File: config.mk
export PLATFORM = ihp-sg13g2
export DESIGN_NAME = vec_store_unit
export DESIGN_NICKNAME = d
export VERILOG_FILES = /design/src/rtl/vec_store_pkg.sv /design/src/rtl/vec_store_lane_align.sv /design/src/rtl/vec_store_unit.sv
export SDC_FILE = /design/constraint.sdc
export NUM_CORES = 2
export LEC_CHECK = 0
export BUFFER_PORTS_ARGS = -buffer_cell sg13g2_buf_2
export CORE_MARGIN = 30
export CORE_UTILIZATION = 55
export CTS_BUF_LIST = sg13g2_buf_8
export DETAILED_ROUTE_END_ITERATION = 6
export PLACE_DENSITY = 0.89
export SYNTH_ARGS = -nofsm -noshare
export SYNTH_HDL_FRONTEND = slang
export SYNTH_SLANG_ARGS = --single-unit
File: constraint.sdc
create_clock -name i_clk -period 30.6 [get_ports i_clk]
set_input_delay 6.12 -clock i_clk [delete_from_list [all_inputs] [get_ports i_clk]]
set_output_delay 6.12 -clock i_clk [all_outputs]
set_load 0.005 [all_outputs]
File: src/rtl/vec_store_pkg.sv
// Shared vector-store definitions: FSM state type and EEW width encodings.
// The load unit and the vector controller reuse these too.
package vec_store_pkg;

  typedef enum logic [1:0] {
    StIdle  = 2'd0,
    StStore = 2'd1,
    StDone  = 2'd2
  } state_e;

  localparam logic [2:0] EEW8  = 3'b000;
  localparam logic [2:0] EEW16 = 3'b101;
  localparam logic [2:0] EEW32 = 3'b110;

  // Element size in bytes; 0 marks an illegal encoding.
  function automatic logic [2:0] eew_bytes(input logic [2:0] width);
    logic [2:0] bytes;
    case (width)
      EEW8:    bytes = 3'd1;
      EEW16:   bytes = 3'd2;
      EEW32:   bytes = 3'd4;
      default: bytes = 3'd0;
    endcase
    return bytes;
  endfunction

endpackage

File: src/rtl/vec_store_lane_align.sv
// Lane alignment for the vector store unit (combinational).
// Extracts element i_idx of width i_width from i_data, replicates it across the
// memory bus and builds the byte strobes starting at the address lane i_addr_lo.
//   i_data      captured vector register group
//   i_idx       element index
//   i_width     EEW encoding
//   i_addr_lo   low address bits (byte lane within the bus word)
//   o_data      replicated element
//   o_byte_en   EEW/8 consecutive strobes shifted to the address lane
module vec_store_lane_align
  import vec_store_pkg::*;
#(
  parameter int unsigned DATA_WIDTH = 512,
  parameter int unsigned XLEN       = 32,
  parameter int unsigned IDX_W      = 6,
  parameter int unsigned LANE_W     = 2
) (
  input  logic [DATA_WIDTH-1:0] i_data,
  input  logic [IDX_W-1:0]      i_idx,
  input  logic [2:0]            i_width,
  input  logic [LANE_W-1:0]     i_addr_lo,
  output logic [XLEN-1:0]       o_data,
  output logic [XLEN/8-1:0]     o_byte_en
);

  localparam int unsigned SH_W = IDX_W + 5;
  localparam int unsigned BE_W = XLEN / 8;

  logic [SH_W-1:0] w_bit_off;
  logic [BE_W-1:0] w_be_base;
  logic [XLEN-1:0] w_elem;

  always_comb begin
    w_bit_off = '0;
    w_be_base = '0;
    case (i_width)
      EEW8: begin
        w_bit_off = SH_W'(i_idx) << 3;
        w_be_base = BE_W'(4'b0001);
      end
      EEW16: begin
        w_bit_off = SH_W'(i_idx) << 4;
        w_be_base = BE_W'(4'b0011);
      end
      EEW32: begin
        w_bit_off = SH_W'(i_idx) << 5;
        w_be_base = BE_W'(4'b1111);
      end
      default: ;
    endcase
  end

  // Only the low XLEN bits of the shifted group can hold the element.
  assign w_elem = XLEN'(i_data >> w_bit_off);

  always_comb begin
    o_data = '0;
    case (i_width)
      EEW8:    o_data = {(XLEN/8){w_elem[7:0]}};
      EEW16:   o_data = {(XLEN/16){w_elem[15:0]}};
      EEW32:   o_data = {(XLEN/32){w_elem[31:0]}};
      default: ;
    endcase
  end

  assign o_byte_en = w_be_base << i_addr_lo;

endmodule

File: src/rtl/vec_store_unit.sv
// Vector store unit: captures a vector register group on i_start and writes each
// active element to memory over a valid/ready handshake, skipping v0-masked ones.
//   i_start/base_addr/stride/stride_sel/width/vl/vm/vs3_data/v0_mask_data: request
//   i_mem_ready       memory accepts the current write
//   o_lsu2mem_*       registered write request (addr, replicated data, strobes, valid)
//   o_busy            high outside IDLE
//   o_is_stored       completion pulse; o_store_err error pulse alongside it
module vec_store_unit
  import vec_store_pkg::*;
#(
  parameter int unsigned DATA_WIDTH = 512,
  parameter int unsigned XLEN       = 32,
  parameter int unsigned MASK_WIDTH = 512
) (
  input  logic                  i_clk,
  input  logic                  i_reset,
  input  logic                  i_start,
  input  logic [XLEN-1:0]       i_base_addr,
  input  logic [XLEN-1:0]       i_stride,
  input  logic                  i_stride_sel,
  input  logic [2:0]            i_width,
  input  logic [XLEN-1:0]       i_vl,
  input  logic                  i_vm,
  input  logic [DATA_WIDTH-1:0] i_vs3_data,
  input  logic [MASK_WIDTH-1:0] i_v0_mask_data,
  input  logic                  i_mem_ready,
  output logic [XLEN-1:0]       o_lsu2mem_addr,
  output logic [XLEN-1:0]       o_lsu2mem_data,
  output logic [XLEN/8-1:0]     o_lsu2mem_byte_en,
  output logic                  o_lsu2mem_wr_en,
  output logic                  o_busy,
  output logic                  o_is_stored,
  output logic                  o_store_err
);

  localparam int unsigned IDX_W  = $clog2(DATA_WIDTH / 8);
  localparam int unsigned VL_W   = IDX_W + 1;
  localparam int unsigned BE_W   = XLEN / 8;
  localparam int unsigned LANE_W = $clog2(BE_W);

  state_e                r_state, w_state_d;
  logic [IDX_W-1:0]      r_idx, w_idx_d;
  logic [XLEN-1:0]       r_addr, w_addr_d;
  logic                  r_err, w_err_d;
  logic [XLEN-1:0]       r_stride;
  logic                  r_stride_sel;
  logic [2:0]            r_width;
  logic [VL_W-1:0]       r_vl;
  logic                  r_vm;
  logic [DATA_WIDTH-1:0] r_vs3;
  logic [MASK_WIDTH-1:0] r_v0;

  logic                  r_wr_en;
  logic [XLEN-1:0]       r_mem_addr, r_mem_data;
  logic [BE_W-1:0]       r_byte_en;

  logic                  w_load;
  logic                  w_idle;
  logic [2:0]            w_width_src;
  logic                  w_vm_src;
  logic [DATA_WIDTH-1:0] w_vs3_src;
  logic [MASK_WIDTH-1:0] w_v0_src;
  logic [2:0]            w_eew_bytes;
  logic [LANE_W-1:0]     w_align_mask;
  logic [XLEN-1:0]       w_max_vl;
  logic                  w_req_ok;
  logic                  w_cur_active, w_cur_misal, w_last;
  logic [XLEN-1:0]       w_step;
  logic                  w_nxt_active, w_nxt_misal, w_wr_en_d;
  logic [XLEN-1:0]       w_lane_data;
  logic [BE_W-1:0]       w_lane_be;

  // Outputs are registered from next-state values, so in IDLE the request
  // inputs stand in for the not-yet-captured registers.
  assign w_idle      = (r_state == StIdle);
  assign w_width_src = w_idle ? i_width        : r_width;
  assign w_vm_src    = w_idle ? i_vm           : r_vm;
  assign w_vs3_src   = w_idle ? i_vs3_data     : r_vs3;
  assign w_v0_src    = w_idle ? i_v0_mask_data : r_v0;

  assign w_eew_bytes  = eew_bytes(w_width_src);
  assign w_align_mask = LANE_W'(w_eew_bytes - 3'd1);

  always_comb begin
    w_max_vl = '0;
    case (i_width)
      EEW8:    w_max_vl = XLEN'(DATA_WIDTH / 8);
      EEW16:   w_max_vl = XLEN'(DATA_WIDTH / 16);
      EEW32:   w_max_vl = XLEN'(DATA_WIDTH / 32);
      default: ;
    endcase
  end

  assign w_req_ok = (w_eew_bytes != 3'd0) && (i_vl <= w_max_vl) &&
                    ((i_base_addr[LANE_W-1:0] & w_align_mask) == '0);

  assign w_cur_active = r_vm | r_v0[r_idx];
  assign w_cur_misal  = |(r_addr[LANE_W-1:0] & w_align_mask);
  assign w_last       = ({1'b0, r_idx} == (r_vl - VL_W'(1)));
  assign w_step       = r_stride_sel ? r_stride : XLEN'(w_eew_bytes);

  always_comb begin
    w_state_d = r_state;
    w_idx_d   = r_idx;
    w_addr_d  = r_addr;
    w_err_d   = r_err;
    w_load    = 1'b0;
    unique case (r_state)
      StIdle: begin
        if (i_start) begin
          if (!w_req_ok) begin
            w_state_d = StDone;
            w_err_d   = 1'b1;
          end else if (i_vl == '0) begin
            w_state_d = StDone;
            w_err_d   = 1'b0;
          end else begin
            w_state_d = StStore;
            w_load    = 1'b1;
            w_idx_d   = '0;
            w_addr_d  = i_base_addr;
            w_err_d   = 1'b0;
          end
        end
      end
      StStore: begin
        if (w_cur_active && w_cur_misal) begin
          // Strided walk hit a misaligned address: abort without writing it.
          w_state_d = StDone;
          w_err_d   = 1'b1;
        end else if (!w_cur_active || i_mem_ready) begin
          if (w_last) begin
            w_state_d = StDone;
          end else begin
            w_idx_d  = r_idx + IDX_W'(1);
            w_addr_d = r_addr + w_step;
          end
        end
      end
      StDone:  w_state_d = StIdle;
      default: w_state_d = StIdle;
    endcase
  end

  assign w_nxt_active = w_vm_src | w_v0_src[w_idx_d];
  assign w_nxt_misal  = |(w_addr_d[LANE_W-1:0] & w_align_mask);
  assign w_wr_en_d    = (w_state_d == StStore) && w_nxt_active && !w_nxt_misal;

  vec_store_lane_align #(
    .DATA_WIDTH (DATA_WIDTH),
    .XLEN       (XLEN),
    .IDX_W      (IDX_W),
    .LANE_W     (LANE_W)
  ) u_lane_align (
    .i_data    (w_vs3_src),
    .i_idx     (w_idx_d),
    .i_width   (w_width_src),
    .i_addr_lo (w_addr_d[LANE_W-1:0]),
    .o_data    (w_lane_data),
    .o_byte_en (w_lane_be)
  );

  always_ff @(posedge i_clk or posedge i_reset) begin
    if (i_reset) begin
      r_state      <= StIdle;
      r_idx        <= '0;
      r_addr       <= '0;
      r_err        <= 1'b0;
      r_stride     <= '0;
      r_stride_sel <= 1'b0;
      r_width      <= '0;
      r_vl         <= '0;
      r_vm         <= 1'b0;
      r_vs3        <= '0;
      r_v0         <= '0;
      r_wr_en      <= 1'b0;
      r_mem_addr   <= '0;
      r_mem_data   <= '0;
      r_byte_en    <= '0;
    end else begin
      r_state    <= w_state_d;
      r_idx      <= w_idx_d;
      r_addr     <= w_addr_d;
      r_err      <= w_err_d;
      r_wr_en    <= w_wr_en_d;
      r_mem_addr <= w_wr_en_d ? w_addr_d    : '0;
      r_mem_data <= w_wr_en_d ? w_lane_data : '0;
      r_byte_en  <= w_wr_en_d ? w_lane_be   : '0;
      if (w_load) begin
        r_stride     <= i_stride;
        r_stride_sel <= i_stride_sel;
        r_width      <= i_width;
        r_vl         <= i_vl[VL_W-1:0];
        r_vm         <= i_vm;
        r_vs3        <= i_vs3_data;
        r_v0         <= i_v0_mask_data;
      end
    end
  end

  assign o_lsu2mem_addr    = r_mem_addr;
  assign o_lsu2mem_data    = r_mem_data;
  assign o_lsu2mem_byte_en = r_byte_en;
  assign o_lsu2mem_wr_en   = r_wr_en;
  assign o_busy            = (r_state != StIdle);
  assign o_is_stored       = (r_state == StDone);
  assign o_store_err       = (r_state == StDone) && r_err;

endmodule

Yosys cells after proc, flatten, opt, wreduce, memory -nomap -nowiden
Index checks and enable logic that the tools add are counted.
{ "classes": {"bitwise_logic": 5, "n_eq_ne": 10, "add_sub_neg": 4, "shift": 2, "magnitude_cmp": 3, "reduce_logical": 20, "n_mux": 46} }
{ "op_table": {"columns": ["cell", "n"], "rows": [
  ["$mux 512", 1],
  ["$shr 512x11->32", 1],
  ["$mux 32", 9],
  ["$pmux 32 s3", 1],
  ["$mux 64", 1],
  ["$pmux 32 s2", 1],
  ["$mux 6", 6],
  ["$pmux 11 s3", 1],
  ["$add 32x32->32", 1],
  ["$le 32x32->1", 1],
  ["$logic_not 32->1", 1],
  ["$pmux 7 s3", 1],
  ["$lt 6x10->1 const B", 2],
  ["$bmux 1 s6", 2],
  ["$eq 3x3->1 const B", 4],
  ["$mux 2", 6],
  ["$pmux 4 s3", 1],
  ["$pmux 6 s2", 1],
  ["$mux 1", 10],
  ["$pmux 3 s3", 1],
  ["$eq 6x7->1", 1],
  ["$sub 7x1->7 const B", 1],
  ["$add 6x1->6 const B", 1],
  ["$and 2x2->2", 3],
  ["19 further kinds", 32]
]} }
{ "totals": {"ff_bits": 730, "input_bits": 1129, "out_inout_bits": 72, "elab_cells": 105} }

Logic depth before layout (Yosys ltp)
{ "logic_depth": {"ltp_word": 17, "mapped_depth": 33, "depth_no_buf": 18} }

Hierarchy
A second synthesis with hierarchy kept.
{ "hier_totals": {"cells_unflattened": 5839, "area_unflattened_um2": 105277.3} }
{ "modules_own_cells": {"columns": ["module", "cells_per_inst", "area_per_inst_um2", "seq_area_each_um2", "instances"], "rows": [
  ["vec_store_unit", 3603, 73624.2, 35761.8, 1],
  ["vec_store_lane_align", 2236, 31653.1, 0.0, 1]
]} }

Worst setup path after synthesis
No wires, ideal clock.
{ "synth_path": {"kind": "input-to-reg", "startpoint": "input port i_width[1]", "endpoint": "register r_mem_data[2], in the netlist o_lsu2mem_data[2]", "slack_ps": 21703, "setup_time_ps": 122, "path_stages": 27, "t_required_ps": 30478, "t_arrival_ps": 8775, "path_buffers": 11, "cell_sequence": "buf_2 mux2_1 buf_4 mux2_1 a22oi_1 buf_8 nand4_1 buf_4 o21ai_1 buf_8 mux2_2 buf_8 inv_4 buf_16 buf_8 mux4_1 mux4_1 a21o_1 nor4_1 or3_1 buf_2 a21o_1 buf_8 nor2_2 and2_1 buf_4 nor2b_1"} }
{ "synth_between": {"elab_chain_len": 16, "word_cells_on_any_way": 48, "classes_between": "2 x add/sub; 1 x order compare; 5 x eq/ne; 1 x shift; 23 x mux; 4 x bitwise; 12 x reduce/logical"} }
{ "synth_lines": {"columns": ["element", "line_no", "text"], "rows": [
  ["from (decl)", "vec_store_unit.sv:21", "input logic [2:0] i_width,"],
  ["branches (longest 15 deep; another with $le 32x32->1)", null, null],
  ["$mux 32 *", "vec_store_unit.sv:187", "r_mem_data <= w_wr_en_d ? w_lane_data : '0;"],
  ["to (signal assigned)", "vec_store_unit.sv:187", null],
  ["to (decl)", "vec_store_unit.sv:54", "logic [XLEN-1:0] r_mem_addr, r_mem_data;"]
]} }
Every way passes the cells marked *. The select of a mux whose other input is x is not followed.
A chain may end at the register's enable or synchronous reset.

Final worst setup path
{ "layout_path": {"startpoint": "input port i_width[1]", "endpoint": "register r_mem_data[11], in the netlist o_lsu2mem_data[11]"} }
Same word-level chain as after synthesis.

==> metrics.txt <==
Metal2 wire length 127.4 mm; Slew Limit Fails 0; Die Area 238900 µm²; die height 488.8 µm; synth warn 1; RePlAce Congestion 0.7145; Tmin final 11.66 ns; tap cells 0; hold buffers post-CTS 0; slowest library cell on the worst path o21ai_1; Worst Slack Setup Final 18.94 ns; post-synthesis cell count 5427; P_leak 5317 nW; most frequent cells in the layout mux2_1 (924), buf_1 (824), buf_2 (752); Detailed Routing Iterations Pass 1 6; startpoint types input pin; Post-CTS Setup Bufs 0; largest net degree at the start of global routing 17; routed wl Metal4 44.59 mm; Syn Area/Cell 18.63 µm²; routed length per instance 54.29 µm; TritonCTS Buffers 109; pins over their fanout limit 1; Final Hold Vio Count 0; initial drt markers 7267; worst setup path category input pin to flop; WL final 351.9 mm; initial core utilization 55.28%; Total GRT Usage 18.16%; synthesized flop and latch total 730; Netlist cell types 39; Syn Nets 6556; RSZ-0062 raised after global routing false; CTS root buffer buf_8; clock skew 0.05383 ns; area occupied by multi-input gates 57640 µm²; Worst-Margin Slew 0.9981 ns; vias in the first global route 52647; total gr overflow 0; Max clock buf depth 3; initial antenna violation count 41; violated checks fanout limit; f_max 85.80 MHz; Layout area overhead 8.207%; IO Port Bufs 752; row count 113; Worst IR Drop VDD 1.445 mV; min-delay worst type flop to flop; part of the cycle the worst path needs 38.09%; Final Util 59.82%; htree depth 4; Mapped Area 101100 µm²; Worst setup EP type flop; Net count, final 7602; Placeable Area 182900 µm²; Worst Path Required 30.87 ns; first-pass GRT wire length 478.8 mm; Metal3 WL 171.7 mm; Worst-path clk slew 0.03 ns; fillers 8761; critical path arrival 11.92 ns; WHS 0.3200 ns; crit-path max cell delay 0.51 ns; most used cell along the critical path buf_1; CP Max Fanout 8; post-DP HPWL 295.4 mm; Avg Vias per Cell 8.671; # resized after CTS 0; routed via count 56208; dpl ws 18.73 ns; Slew Limit Headroom 60.19%; Setup TNS 0 ns; share of layout cells above drive strength 1 13.89%; Max Cap Viol 0; Total Power 2.881 mW; CTS tree done; Num Clock Sinks 730; pwr dens 26.33 nW/µm²; number of routed nets with antenna violations 0; clock latency on the worst-skew pair 0.44 ns; most common cell after layout, fill and taps aside mux2_1; DRC 0; register area 35760 µm²; I/O pins 1201; final setup vio count 0; chip width 488.8 µm; status finished, violations left; sequential area share after synthesis 35.37%
[logic make-up (layout without fill, tap and decap cells)]
group                  Yosys count  count (layout)  synth area share, %
multiplexers                  1329            1329                31.83
AND/OR/NAND/NOR               1461            1461                12.61
flip-flops                     730             730                35.37
other                            0               2                    0
XOR/XNOR                        33              33               0.4738
buffers and inverters          728            1781                7.622
AO/OA/AOI/OAI                 1146            1146                12.10
[path summary, 6_finish.rpt]
check / start / endpoint / slack, ns / depth (start not counted)
max: i_width[1] / o_lsu2mem_data[11] / 18.94 / 25
min: r_vs3[367] / r_vs3[367] / 0.32 / 1
max reg2reg: r_idx[0] / o_lsu2mem_data[11] / 23.79 / 26
min reg2reg: r_vs3[367] / r_vs3[367] / 0.32 / 1
max in group asynchronous: i_reset / r_addr[18] / 22.47 / 10
min in group asynchronous: i_reset / r_vs3[355] / 6.20 / 2
[power breakdown]
part	total, mW	switching (mW)	internal, mW
clock network	0.535	0.258	0.272
registers	1.39	0.0272	1.36
logic	0.955	0.612	0.342
[metrics by stage]
| stage | area [µm²] | instances |
|---|---|---|
| final | 109400 | 6482 |
| after global routing | 109400 | 6482 |
| after CTS | 109400 | 6480 |
| after detailed placement | 106700 | 6362 |
| after global placement | 106700 | 6362 |
| after floorplan | 101100 | 5427 |
[worst max-delay path: cells and delay by family]
kind | cells | cell delay [ns]
buffers and inverters | 11 | 2.77
AOI/OAI and AO/OA | 6 | 1.43
muxes | 3 | 0.80
and+or+nand+nor | 5 | 0.79
[layout make-up]
cell class	count	area share (%)
repair buffers	1576	11.70
inverters	87	0.4528
clock buffers	113	2.436
flip-flops and latches	730	32.69
multi-input cells	3969	52.68
clock inverters	5	0.02654
diodes	2	0.009951
[routing by layer]
| layer | track usage [%] | vias up | part of all wire [%] |
|---|---|---|---|
| Metal2 | 36.78 | 26410 | 36 |
| Metal5 | 0.9527 | - | 2.3 |
| Metal1 | - | 23561 | - |
| Metal4 | 3.295 | 662 | 13 |
| Metal3 | 32.13 | 5575 | 49 |
[Yosys cell counts, drive strengths merged]
master  number  area share (%)
a21o        50            0.63
a21oi      335             3.0
a221oi     230             3.3
a22oi      215             2.3
and2       166             1.5
and3        36            0.45
and4        17            0.24
buf        641             7.1
dfrbpq     730              35
inv         87            0.49
mux2       925              17
mux4       404              15
nand2      405             2.9
nand2b      45            0.40
nand3      124             1.1
nand3b      20            0.25
nand4       46            0.50
nor2       286             2.1
nor2b       33            0.30
nor3       170             1.5
nor4        58            0.72
o21ai      316             2.8
or2         31            0.28
or3         13            0.16
or4         11            0.16
xnor2       19            0.27
xor2        14            0.20
[registers in the layout, summed over array words and instances (netlist names)]
name / count
o_lsu2mem_addr: 32
o_lsu2mem_byte_en: 4
o_lsu2mem_data: 32
o_lsu2mem_wr_en: 1
r_addr: 32
r_err: 1
r_idx: 6
r_state: 2
r_stride: 32
r_stride_sel: 1
r_v0: 64
r_vl: 7
r_vm: 1
r_vs3: 512
r_width: 3
Note: power is estimated with default switching activity, not from simulation.
